[src/rtl/scope_capture_ctrl_pkg.sv]
// Shared definitions for the oscilloscope capture path: state encoding and
// default frame geometry used by the capture, VGA timing and display blocks.
package scope_pkg;

    typedef enum logic [1:0] {
        ST_IDLE      = 2'd0,
        ST_WAIT_TRIG = 2'd1,
        ST_CAPTURE   = 2'd2,
        ST_WAIT_SWAP = 2'd3
    } scope_state_e;

    localparam int SCOPE_SAMPLE_W     = 8;
    localparam int SCOPE_DEPTH        = 640;
    localparam int SCOPE_ADDR_W       = 10;
    localparam int SCOPE_AUTO_TIMEOUT = 4096;

endpackage

[src/rtl/scope_capture_ctrl_if.sv]
// Frame-buffer write port plus the bank select the display side reads from.
interface scope_capture_ctrl_if
    import scope_pkg::*;
#(
    parameter int SAMPLE_W = SCOPE_SAMPLE_W,
    parameter int ADDR_W   = SCOPE_ADDR_W
);
    logic                wr_en;
    logic                wr_bank;
    logic [ADDR_W-1:0]   wr_addr;
    logic [SAMPLE_W-1:0] wr_data;
    logic                disp_bank;

    modport master (
        output wr_en,
        output wr_bank,
        output wr_addr,
        output wr_data,
        output disp_bank
    );

    modport slave (
        input wr_en,
        input wr_bank,
        input wr_addr,
        input wr_data,
        input disp_bank
    );
endinterface

[src/rtl/scope_capture_ctrl_trig_detect.sv]
// Threshold-crossing detector: remembers the previous valid sample while
// tracking and flags a rising or falling crossing of the trigger level.
module trig_detect
    import scope_pkg::*;
#(
    parameter int SAMPLE_W = SCOPE_SAMPLE_W
) (
    input  logic                clock,
    input  logic                reset_n,
    input  logic                track,
    input  logic                sample_valid,
    input  logic [SAMPLE_W-1:0] sample,
    input  logic [SAMPLE_W-1:0] trig_level,
    input  logic                trig_rising,
    output logic                crossing
);

    logic [SAMPLE_W-1:0] prev_q, prev_d;
    logic                prev_valid_q, prev_valid_d;
    logic                rise_hit, fall_hit;

    // The history is dropped whenever we are not waiting for a trigger, so a
    // fresh arm always needs one sample of its own before it can fire.
    always_comb begin
        prev_d       = prev_q;
        prev_valid_d = prev_valid_q;
        if (!track) begin
            prev_valid_d = 1'b0;
        end else if (sample_valid) begin
            prev_d       = sample;
            prev_valid_d = 1'b1;
        end
    end

    always_ff @(posedge clock or negedge reset_n) begin
        if (!reset_n) begin
            prev_q       <= '0;
            prev_valid_q <= 1'b0;
        end else begin
            prev_q       <= prev_d;
            prev_valid_q <= prev_valid_d;
        end
    end

    assign rise_hit = (prev_q <  trig_level) && (sample >= trig_level);
    assign fall_hit = (prev_q >= trig_level) && (sample <  trig_level);
    assign crossing = sample_valid && prev_valid_q && (trig_rising ? rise_hit : fall_hit);

endmodule

[src/rtl/scope_capture_ctrl.sv]
// Capture controller: waits for a trigger, streams one frame of samples into
// the back bank of a double-buffered frame store and swaps banks on vblank.
module scope_capture_ctrl
    import scope_pkg::*;
#(
    parameter int SAMPLE_W     = SCOPE_SAMPLE_W,
    parameter int DEPTH        = SCOPE_DEPTH,
    parameter int ADDR_W       = SCOPE_ADDR_W,
    parameter int AUTO_TIMEOUT = SCOPE_AUTO_TIMEOUT
) (
    input  logic                    clock,
    input  logic                    reset_n,
    input  logic                    sample_valid,
    input  logic [SAMPLE_W-1:0]     sample,
    input  logic [SAMPLE_W-1:0]     trig_level,
    input  logic                    trig_rising,
    input  logic                    auto_en,
    input  logic                    mode_single,
    input  logic                    arm,
    input  logic                    stop,
    input  logic                    vblank_start,
    scope_capture_ctrl_if.master    fb,
    output logic [1:0]              state,
    output logic                    frame_done
);

    localparam int                CNT_W     = $clog2(AUTO_TIMEOUT) + 1;
    localparam logic [CNT_W-1:0]  CNT_LAST  = CNT_W'(AUTO_TIMEOUT - 1);
    localparam logic [ADDR_W-1:0] ADDR_LAST = ADDR_W'(DEPTH - 1);

    scope_state_e        state_q, state_d;
    logic                disp_bank_q, disp_bank_d;
    logic                wr_en_q, wr_en_d;
    logic [ADDR_W-1:0]   wr_addr_q, wr_addr_d;
    logic [SAMPLE_W-1:0] wr_data_q, wr_data_d;
    logic                frame_done_q, frame_done_d;
    logic [CNT_W-1:0]    tmo_cnt_q, tmo_cnt_d;

    logic                crossing;
    logic                force_trig;
    logic [ADDR_W-1:0]   addr_next;

    trig_detect #(
        .SAMPLE_W (SAMPLE_W)
    ) u_trig_detect (
        .clock        (clock),
        .reset_n      (reset_n),
        .track        (state_q == ST_WAIT_TRIG),
        .sample_valid (sample_valid),
        .sample       (sample),
        .trig_level   (trig_level),
        .trig_rising  (trig_rising),
        .crossing     (crossing)
    );

    assign force_trig = auto_en && (tmo_cnt_q == CNT_LAST);
    assign addr_next  = wr_addr_q + 1'b1;

    // stop is checked first so it wins over arm and abandons any partial frame
    // without touching the displayed bank; the timeout counter only lives in
    // WAIT_TRIG and saturates so a late auto_en still fires promptly.
    always_comb begin
        state_d      = state_q;
        disp_bank_d  = disp_bank_q;
        wr_en_d      = 1'b0;
        wr_addr_d    = wr_addr_q;
        wr_data_d    = wr_data_q;
        frame_done_d = 1'b0;
        tmo_cnt_d    = (state_q == ST_WAIT_TRIG) ? tmo_cnt_q : '0;

        if (stop) begin
            state_d = ST_IDLE;
        end else begin
            case (state_q)
                ST_IDLE: begin
                    if (arm || !mode_single) state_d = ST_WAIT_TRIG;
                end
                ST_WAIT_TRIG: begin
                    if (sample_valid) begin
                        if (crossing || force_trig) begin
                            wr_en_d   = 1'b1;
                            wr_addr_d = '0;
                            wr_data_d = sample;
                            state_d   = (DEPTH == 1) ? ST_WAIT_SWAP : ST_CAPTURE;
                        end else if (tmo_cnt_q != CNT_LAST) begin
                            tmo_cnt_d = tmo_cnt_q + 1'b1;
                        end
                    end
                end
                ST_CAPTURE: begin
                    if (sample_valid) begin
                        wr_en_d   = 1'b1;
                        wr_addr_d = addr_next;
                        wr_data_d = sample;
                        if (addr_next == ADDR_LAST) state_d = ST_WAIT_SWAP;
                    end
                end
                ST_WAIT_SWAP: begin
                    if (vblank_start) begin
                        disp_bank_d  = ~disp_bank_q;
                        frame_done_d = 1'b1;
                        state_d      = mode_single ? ST_IDLE : ST_WAIT_TRIG;
                    end
                end
                default: state_d = ST_IDLE;
            endcase
        end
    end

    always_ff @(posedge clock or negedge reset_n) begin
        if (!reset_n) begin
            state_q      <= ST_IDLE;
            disp_bank_q  <= 1'b0;
            wr_en_q      <= 1'b0;
            wr_addr_q    <= '0;
            wr_data_q    <= '0;
            frame_done_q <= 1'b0;
            tmo_cnt_q    <= '0;
        end else begin
            state_q      <= state_d;
            disp_bank_q  <= disp_bank_d;
            wr_en_q      <= wr_en_d;
            wr_addr_q    <= wr_addr_d;
            wr_data_q    <= wr_data_d;
            frame_done_q <= frame_done_d;
            tmo_cnt_q    <= tmo_cnt_d;
        end
    end

    assign state        = state_q;
    assign frame_done   = frame_done_q;
    assign fb.wr_en     = wr_en_q;
    assign fb.wr_addr   = wr_addr_q;
    assign fb.wr_data   = wr_data_q;
    assign fb.disp_bank = disp_bank_q;
    assign fb.wr_bank   = ~disp_bank_q;

endmodule

[src/flat_wrapper.sv]
// flat-port wrapper written by rule: the top's interface ports become plain ports
module scope_capture_ctrl_flat import scope_pkg::*;
#(
    parameter int SAMPLE_W     = SCOPE_SAMPLE_W,
    parameter int DEPTH        = SCOPE_DEPTH,
    parameter int ADDR_W       = SCOPE_ADDR_W,
    parameter int AUTO_TIMEOUT = SCOPE_AUTO_TIMEOUT
)
  (clock, reset_n, sample_valid, sample, trig_level, trig_rising, auto_en, mode_single, arm, stop, vblank_start, state, frame_done, fb_wr_en, fb_wr_bank, fb_wr_addr, fb_wr_data, fb_disp_bank);
  scope_capture_ctrl_if #(.SAMPLE_W(SAMPLE_W), .ADDR_W(ADDR_W)) fb_i ();
  input  logic clock;
  input  logic reset_n;
  input  logic sample_valid;
  input  logic [SAMPLE_W-1:0] sample;
  input  logic [SAMPLE_W-1:0] trig_level;
  input  logic trig_rising;
  input  logic auto_en;
  input  logic mode_single;
  input  logic arm;
  input  logic stop;
  input  logic vblank_start;
  output logic [1:0] state;
  output logic frame_done;
  output wire logic [$bits(fb_i.wr_en)-1:0] fb_wr_en;
  output wire logic [$bits(fb_i.wr_bank)-1:0] fb_wr_bank;
  output wire logic [$bits(fb_i.wr_addr)-1:0] fb_wr_addr;
  output wire logic [$bits(fb_i.wr_data)-1:0] fb_wr_data;
  output wire logic [$bits(fb_i.disp_bank)-1:0] fb_disp_bank;
  assign fb_wr_en = fb_i.wr_en;
  assign fb_wr_bank = fb_i.wr_bank;
  assign fb_wr_addr = fb_i.wr_addr;
  assign fb_wr_data = fb_i.wr_data;
  assign fb_disp_bank = fb_i.disp_bank;
  scope_capture_ctrl #(.SAMPLE_W(SAMPLE_W), .DEPTH(DEPTH), .ADDR_W(ADDR_W), .AUTO_TIMEOUT(AUTO_TIMEOUT)) u_core (.clock(clock), .reset_n(reset_n), .sample_valid(sample_valid), .sample(sample), .trig_level(trig_level), .trig_rising(trig_rising), .auto_en(auto_en), .mode_single(mode_single), .arm(arm), .stop(stop), .vblank_start(vblank_start), .fb(fb_i), .state(state), .frame_done(frame_done));
endmodule
[config.mk]
export PLATFORM = asap7
export DESIGN_NAME = scope_capture_ctrl_flat
export DESIGN_NICKNAME = d
export VERILOG_FILES = /design/src/rtl/scope_capture_ctrl_pkg.sv /design/src/rtl/scope_capture_ctrl_if.sv /design/src/rtl/scope_capture_ctrl_trig_detect.sv /design/src/rtl/scope_capture_ctrl.sv /design/src/flat_wrapper.sv
export SDC_FILE = /design/constraint.sdc
export NUM_CORES = 1
export LEC_CHECK = 0
export BUFFER_PORTS_ARGS = -buffer_cell BUFx3_ASAP7_75t_R
export CAP_MARGIN = 30
export CORE_ASPECT_RATIO = 2
export CORE_MARGIN = 1.5
export CORE_UTILIZATION = 53
export CORNER = BC
export CTS_BUF_LIST = BUFx2_ASAP7_75t_R
export DETAILED_ROUTE_END_ITERATION = 16
export PLACE_DENSITY = 0.82
export SLEW_MARGIN = 20
export SYNTH_ARGS = -nofsm -noshare
export SYNTH_HDL_FRONTEND = slang
export SYNTH_HIERARCHICAL = 1
export SYNTH_MINIMUM_KEEP_SIZE = 0
export SYNTH_SLANG_ARGS = --single-unit
export TNS_END_PERCENT = 10
[constraint.sdc]
# times in ps, capacitances in fF
create_clock -name clock -period 274 [get_ports clock]
set_input_delay 0 -clock clock [delete_from_list [all_inputs] [get_ports clock]]
set_output_delay 0 -clock clock [all_outputs]
set_load 10 [all_outputs]
==> results of run 1 <==
cells by family (layout without fill, tap and decap cells):
group / Yosys count / count (layout)
AO/OA/AOI/OAI: 78 / 78
XOR/XNOR: 12 / 12
adder cells (fa/ha/maj): 3 / 3
buffers and inverters: 59 / 155
flip-flops: 45 / 45
other: 2 / 45
AND/OR/NAND/NOR: 106 / 106
registers in the layout (all words and copies together) (netlist names):
name,flops
u_core/fb.wr_data,8
u_core/fb.wr_addr,10
u_core/tmo_cnt_q,13
u_core/fb.wr_en,1
u_core/u_trig_detect/prev_valid_q,1
u_core/state,2
u_core/fb.disp_bank,1
u_core/u_trig_detect/prev_q,8
u_core/frame_done,1
where the power goes:
part           internal [mW]  total [mW]  switching (mW)
clock network         0.0306       0.119          0.0883
registers              0.205       0.225          0.0197
logic                  0.118       0.262           0.144
total                  0.353       0.605           0.252
placed cells by master (no fill, tap or decap), types with 6 or more instances in the layout:
cell type / instances
BUFx3_ASAP7_75t_R: 59
INVx1_ASAP7_75t_R: 50
DFFASRHQNx1_ASAP7_75t_R: 45
TIEHIx1_ASAP7_75t_R: 45
BUFx2_ASAP7_75t_R: 42
OA21x2_ASAP7_75t_R: 31
OR3x1_ASAP7_75t_R: 20
AND2x2_ASAP7_75t_R: 17
NAND2x1_ASAP7_75t_R: 15
AND3x1_ASAP7_75t_R: 12
OA211x2_ASAP7_75t_R: 11
AO21x1_ASAP7_75t_R: 11
XNOR2x2_ASAP7_75t_R: 10
NOR2x1_ASAP7_75t_R: 9
AND4x1_ASAP7_75t_R: 7
OR4x1_ASAP7_75t_R: 7
OAI21x1_ASAP7_75t_R: 6
timing repair:
item	in CTS	in global routing
hold buffers	37	0
endpoints found under the setup margin	30	32
pin swaps	7	5
hold endpoints to repair	66	0
setup buffers	2	0
gates resized for setup	2	0
metal layers:
layer	wire length [um]	up-vias	GRT usage
M1	-	1286	-
M2	294	1831	0.138
M3	548	174	0.190
M4	54	33	0.0215
M5	32	0	0.0277
M6	0	0	0
M7	0	-	0
worst max-delay path: cells and delay by family (launching register included):
kind | cells | cell delay [ps]
AND/OR/NAND/NOR | 5 | 115
AO/OA/AOI/OAI | 4 | 91
flip-flops | 1 | 51
XOR/XNOR | 1 | 26
area by class of cell:
class                           instances  share of cell area
Clock buffer                            5             0.00672
Clock inverter                          3             0.00376
Inverter                               50              0.0403
Multi-Input combinational cell        199               0.402
Sequential cell                        45               0.314
Tap cell                               92              0.0494
Tie cell                               45              0.0363
Timing Repair Buffer                   97               0.147
final timing paths:
| kind | from | end | slack, ps | cells after the start |
|---|---|---|---|---|
| max | u_core/u_trig_detect/prev_q[2]$_DFFE_PN0P_ | u_core/tmo_cnt_q[10]$_DFF_PN0_ | -22 | 10 |
| min | reset_n | u_core/fb.wr_addr[5]$_DFFE_PN0P_ | 0.4 | 3 |
| max reg2reg | u_core/u_trig_detect/prev_q[2]$_DFFE_PN0P_ | u_core/tmo_cnt_q[10]$_DFF_PN0_ | -22 | 10 |
| min reg2reg | u_core/fb.wr_addr[9]$_DFFE_PN0P_ | u_core/fb.wr_addr[9]$_DFFE_PN0P_ | 41 | 1 |
| max in group asynchronous | reset_n | u_core/fb.wr_data[4]$_DFFE_PN0P_ | 238 | 3 |
| min in group clock | arm | u_core/state[0]$_DFFE_PN0P_ | 3 | 6 |
metrics by stage:
stage / hold WS, ps / instances
floorplan: -16.9 / 348
global placement: 16.5 / 489
detailed placement: 17.5 / 489
CTS: 2.60 / 536
global route: 0.930 / 536
finish: 0.368 / 536
==> results by stage, run 1 <==
Outcome:
- The flow ran to the end, but the final reports show violations.
- The checks that failed: negative setup slack.

STA:
- The maximum frequency from static timing analysis is 3.38 GHz.
- The number of pins with negative max-slew slack in the final report is 0.
- Setup repair after global routing could not meet its margin everywhere.
- Setup slack on the critical path of the routed design comes to -21.6 ps.
- The final period utilization is 1.08.
- For the pin with the worst max-slew slack, the measured transition is roughly 150 ps.
- The final-report hold violation count is 0.
- Setup violations remaining at the end of the flow were counted as 30.
- The remaining max-slew budget at the tightest pin is 0.523.
- After layout, the minimum clock period comes to 296 ps.
- The summed negative setup slack over all endpoints is -310 ps.
- On the final layout, the worst clock skew is 4.73 ps.

Setup path:
- The cell with the largest stage delay on the worst path is DFFASRHQNx1_ASAP7_75t_R.
- Traced cell by cell, the critical path runs through AO222x2, OA222x2, OR5x1, AND3x1, OA21x2, OA211x2, OR3x2, OR4x1, XOR2x2, AND2x2.
- Of all nets on the critical path, the largest fanout is 4.
- The critical path startpoint category is a flop.
- The worst setup path is of the reg2reg kind.
- The largest single stage delay on the critical path is just over 50 ps.
- STA puts the critical path data arrival time at approximately 330 ps.
- For the worst setup path, the data required time is approximately 300 ps.
- The nature of the critical path endpoint is a flop.

Placed design:
- Once placement finished, the instance area stood at 50.8 sq um.
- Input and output buffers added on the ports amount to 48.
- The HPWL reported at the end of detailed placement is between 600 and 700 um.
- Routability-driven placement finished with a final weighted congestion of 0.552.
- The worst slack at placement is -15.7 ps.

GRT:
- The global router's overall resource usage is 0.0790.
- The total overflow left after global routing is 0.
- The global-route wire length before repair is between 1 and 1.5 mm.
- Entering global routing, the biggest net connects 46 pins.
- The number of global-route vias before repair is roughly 3,200.

Clock network:
- The H-tree was split into 2 levels.
- Clock-pin slew was measured on the worst setup and hold paths at roughly 33 ps.
- The number of buffers inserted during clock tree synthesis is 5.
- TritonCTS built the clock tree.
- The tree is rooted in a BUFx2_ASAP7_75t_R.
- The clock tree buffer depth is 2.
- The later pin in the worst-skew pair is clocked with a latency of 44 ps.
- The number of sinks handled by clock tree synthesis is 45.

Final layout:
- The antenna diode count is 0.
- The multi-input combinational cells in the finished layout cover a total of between 20 and 25 sq um.
- The register area is about 17 sq um.
- The share of cells above drive strength 1 is 0.455.
- The final layout contains roughly 470 nets.
- The area growth from synthesis to layout is 29.7%.
- The filler cells instantiated in the layout total 434.
- The share of the core filled with cells in the final layout is 0.698.
- The design area is approximately 54 sq um.

Synth:
- After synthesis, the most frequently instantiated cells are INVx1_ASAP7_75t_R, DFFASRHQNx1_ASAP7_75t_R, OA21x2_ASAP7_75t_R.
- The simple-gate portion of the synthesized area is 0.245.
- Synthesis instantiated 43 different standard cells from the library.
- The synthesized design contains 45 register bits.
- The post-synthesis sequential area ratio is 0.408.
- The compound-cell area share of the yosys netlist is 0.220.
- The post-synthesis cell count is approximately 300.
- Of the total synthesized cell area, the portion taken by XOR and XNOR cells is 0.0460.
- The primary flip-flop cell chosen by synthesis mapping is DFFASRHQNx1_ASAP7_75t_R.
- Summing every instance area after synthesis gives about 42 sq um.
- The post-synthesis async set-or-reset flop share is 1.00.
- By area, the combinational part of the netlist is dominated by simple AND/OR/NAND/NOR gates.
- Averaged over all synthesized cells, the footprint is roughly 0.14 sq um.
- In the post-synthesis netlist, the biggest area contributors are DFFASRHQNx1_ASAP7_75t_R, OA21x2_ASAP7_75t_R, INVx1_ASAP7_75t_R.
- The library cell with the highest instance count after synthesis is INVx1_ASAP7_75t_R.
- The arithmetic-cell share of the synthesized area counting full adders, half adders and majority gates is 0.00941.
- The synthesized design spends more area on one cell type than any other, namely DFFASRHQNx1_ASAP7_75t_R.
- The share of synthesized area in the top cell type comes to 0.408.
- The number of warning messages in the yosys log is 34.

Pwr:
- Power comes to about 0.61 mW.
- The worst voltage drop across the vdd grid is about 2.7 mV.
- The power density of the placed cells is between 10,000 and 15,000 nW/um^2.
- The analysis attributes to cell leakage a power of just under 30 nW.

Min path:
- The tightest min-delay check is of the in2async type.

Detailed routing:
- In the routed layout, each cell is associated on average with a via count of 6.20.
- The average wire per standard cell is around 1.7 um.
- The routed layout has between 3,000 and 4,000 vias.
- The first TritonRoute pass finished after 3 iterations.
- In the routed design, unresolved DRC markers number 0.
- The detail route stage leaves a number of antenna-violating nets equal to 0.
- The final layout contains routed wiring with a total length of roughly 930 um.
- For this block, the initial DRC count from the detailed router was 67.

Floorplan:
- The starting utilization of the core area is 0.538.
- 49 I/O pins were placed.
- In this run the horizontal extent of the chip is 9.28 um.
- The die height is 15.6 um.
- In this run the core area contains 46 standard-cell rows.
- The floorplan die area is about 140 sq um.
- The core area is a little under 80 sq um.

Flow run:
- The number of violations of the max-capacitance limit is 0.
No activity file was read; power rests on OpenSTA's default activity.
==> run 2: changes to the inputs <==
--- a/config.mk
+++ b/config.mk
@@ -7,12 +7,13 @@
 export LEC_CHECK = 0
 export BUFFER_PORTS_ARGS = -buffer_cell BUFx3_ASAP7_75t_R
 export CAP_MARGIN = 30
-export CORE_ASPECT_RATIO = 2
+export CORE_ASPECT_RATIO = 1.75
 export CORE_MARGIN = 1.5
 export CORE_UTILIZATION = 53
 export CORNER = BC
 export CTS_BUF_LIST = BUFx2_ASAP7_75t_R
 export DETAILED_ROUTE_END_ITERATION = 16
+export MAX_ROUTING_LAYER = M5
 export PLACE_DENSITY = 0.82
 export SLEW_MARGIN = 20
 export SYNTH_ARGS = -nofsm -noshare
==> run 2 against run 1 <==
The run still ends with negative setup slack unresolved; first-iteration DRC count shrank 15%; fmax grew 0.79%; total power barely moved; global-route usage up 2.7 points; clock skew is 0.17 ps lower; count of clock-buffer cells in the layout unchanged; flip-flop and latch count unchanged; via count rose by 3.0%; die area shrank 0.78%; clock power about the same; final cell count fell by 1.1%; largest cell class unchanged; largest power group unchanged.
==> results by stage, run 2 (synthesis gave the netlist of run 1 again) <==
Setup path:
- STA classifies the critical path startpoint as a flop.
- The largest fanout on the critical path is 4.
- For this design, the slowest cell found on the critical path is DFFASRHQNx1_ASAP7_75t_R.
- The worst endpoint required time is 304 ps.
- Traced cell by cell, the critical path runs through AO222x2, OA222x2, OR5x1, AND3x1, OA21x2, OA211x2, OR3x2, OR4x1, XOR2x2, AND2x2.
- The path type of the worst setup path is reg2reg.
- On the worst path, the slowest cell contributes a delay of 50 ps.
- The signal arrival time at the worst endpoint is between 300 and 400 ps.
- The nature of the critical path endpoint is a flop.

Clock network:
- The number of sinks handled by clock tree synthesis is 45.
- The clock passes through at most 2 buffers.
- TritonCTS built the clock tree.
- The clock latency on the worst-skew pair is roughly 43 ps.
- The depth of the CTS H-tree is 2.
- The clock slew at the register clock pins of the worst setup and hold paths is approximately 33 ps.
- Buffers inserted during clock tree synthesis total 5.
- The root cell of the clock tree is BUFx2_ASAP7_75t_R.

Placed design:
- The placed instance area is around 50 sq um.
- The count of buffers added on input and output ports is 48.
- The HPWL reported at the end of detailed placement is 680 um.
- After detailed placement, the design holds a cell count of about 490.
- At the end of routability-driven placement, the weighted congestion stood at ~0.63.

Floorplan:
- The floorplan die area is around 140 sq um.
- The width of the die is 9.72 um.
- The starting utilization of the core area is 0.538.
- In this run the core area contains 43 standard-cell rows.
- The number of top-level pins is ~50.
- The die height is 14.8 um.
- The core area is roughly 78 sq um.

Detailed routing:
- The detail route stage leaves a number of antenna-violating nets equal to 0.
- For this block, the via count after detailed routing is 3,424.
- The routed design has ~940 um of wire.
- The first TritonRoute pass finished after 4 iterations.
- Dividing the detail-routed wire length by the instance count gives roughly 1.8 um.
- In the routed design, unresolved DRC markers number 0.
- The count of routing violations after the opening detailed-route iteration is 57.
- The post-detailed-route via-to-cell ratio is ~6.5.

Final layout:
- The register with the most flip-flops is u_core/tmo_cnt_q.
- The flip-flop count of the largest register, all copies and words added is 13.
- The top cell types in the final layout, fill and taps aside, are BUFx3_ASAP7_75t_R, INVx1_ASAP7_75t_R, DFFASRHQNx1_ASAP7_75t_R, TIEHIx1_ASAP7_75t_R, BUFx2_ASAP7_75t_R.
- The final-stage net count is 468.
- Summing all non-filler instances in the final layout gives an area of 54.1 sq um.
- The area growth from synthesis to layout is 29.4%.
- The number of antenna diodes in the final layout is 0.
- The share of cells above drive strength 1 is 0.453.
- Excluding fillers, the count of instances in the completed layout stands at 530.
- Leaving out fill and tap cells, the most frequent cell in the layout is BUFx3_ASAP7_75t_R.

STA:
- The maximum clock skew at final layout is approximately 4.6 ps.
- For the pin with the worst max-slew slack, the measured transition is about 150 ps.
- The remaining max-slew budget at the tightest pin is 0.531.
- Setup repair after global routing could not meet its margin everywhere.
- The final-report hold violation count is 0.
- Across all setup checks in the final design, the least slack found is -19.3 ps.
- The final period utilization is 1.07.
- The maximum frequency from static timing analysis is around 3.4 GHz.
- The number of endpoints failing setup at the final stage is 29.
- The worst-case hold slack is about 2.6 ps.
- The number of pins with negative max-slew slack in the final report is 0.
- Counting I/O delays and the setup requirement, the final critical path takes roughly 290 ps.

GRT:
- The number of global-route vias before repair came to 3,279.
- The remaining global-route overflow is 0.
- Entering global routing, the biggest net connects between 40 and 50 pins.
- The first global-routing pass estimated roughly 1.5 mm of wire.
- The global router's overall resource usage is 0.106.

Pwr:
- The internal power consumption is 0.354 mW.
- Of the total power, registers draw 0.370.
- Dividing total power by cell area gives a power density of between 10,000 and 15,000 nW/um^2.
- VDD sags by at most 3.52 mV.
- The net switching power of the design is about 0.25 mW.
- In this run the static leakage power is approximately 29 nW.
- The combinational power share is 0.435.
- The proportion of power drawn by the clock network is 0.194.
- The total power consumption of the routed design is roughly 0.61 mW.
- Of the total power, the share spent switching nets is 0.415.

Outcome:
- The run finished, with violations left.
- The final reports fail on negative setup slack.

Flow run:
- The number of violations of the max-capacitance limit is 0.

Min path:
- The tightest min-delay check is of the in2reg type.
## run 2: changes by cell type in the layout (fill, tap and decap cells not counted)
cell,delta
BUFx3_ASAP7_75t_R,+2
INVx3_ASAP7_75t_R,-1
BUFx2_ASAP7_75t_R,-2
AO21x2_ASAP7_75t_R,-1
AO21x1_ASAP7_75t_R,+1
INVx4_ASAP7_75t_R,+1
## run 2: what timing repair did
item / in CTS / in global routing
resized for setup: 1 / 0
endpoints found under the setup margin: 29 / 31
hold buffers: 35 / 0
setup buffers: 1 / 0
pin swaps: 6 / 4
hold endpoints to repair: 67 / 0
## run 2: critical path: cells and delay by family (launching register included)
family,cells,cell delay (ps)
AO/OA/AOI/OAI,4,90
AND/OR/NAND/NOR,5,115
flip-flops,1,50
XOR/XNOR,1,26
## run 2: area by class of cell
cell class | count | area [sq um]
Tap cell | 86 | 2.51
Clock buffer | 5 | 0.365
Fill cell | 413 | 23.6
Inverter | 50 | 2.19
Multi-Input combinational cell | 199 | 21.8
Clock inverter | 3 | 0.219
Sequential cell | 45 | 17.1
Tie cell | 45 | 1.97
Timing Repair Buffer | 97 | 8.03
## run 2: worst paths after layout
path / start / to / slack [ps] / depth (start not counted)
max in group asynchronous: reset_n / u_core/u_trig_detect/prev_q[0]$_DFFE_PN0P_ / 236 / 3
max: u_core/u_trig_detect/prev_q[1]$_DFFE_PN0P_ / u_core/tmo_cnt_q[10]$_DFF_PN0_ / -19 / 10
min: sample_valid / u_core/state[1]$_DFFE_PN0P_ / 3 / 4
max reg2reg: u_core/u_trig_detect/prev_q[1]$_DFFE_PN0P_ / u_core/tmo_cnt_q[10]$_DFF_PN0_ / -19 / 10
min in group asynchronous: reset_n / u_core/fb.wr_addr[7]$_DFFE_PN0P_ / 3 / 3
min reg2reg: u_core/fb.wr_addr[9]$_DFFE_PN0P_ / u_core/fb.wr_addr[9]$_DFFE_PN0P_ / 41 / 1
## run 2: through the flow
step           setup WS (ps)   util  TNS [ps]
2_1_floorplan          -21.8      -     -88.7
3_3_place_gp           -12.2  0.655      -143
3_5_place_dp           -15.9  0.655      -233
4_1_cts                -18.2  0.696      -227
5_1_grt                -23.4  0.696      -416
6_report               -19.3  0.696      -276
## run 2: metal layers
metal  GRT usage  vias up  routed length (um)
M1             -     1286                   -
M2         0.142     1895                 288
M3         0.193      207                 541
M4        0.0266       36                  78
M5        0.0283        0                  32
M6             -        0                   0
M7             -        -                   0
## run 2: power groups by stage
stage	Clock, mW	Sequential (mW)	Combinational (mW)
6_report	0.118	0.225	0.264
5_1_grt	0.126	0.226	0.272
4_1_cts	0.119	0.224	0.262
3_5_place_dp	0	0.230	0.244
3_3_place_gp	0	0.229	0.242
2_1_floorplan	0	0.230	0.172
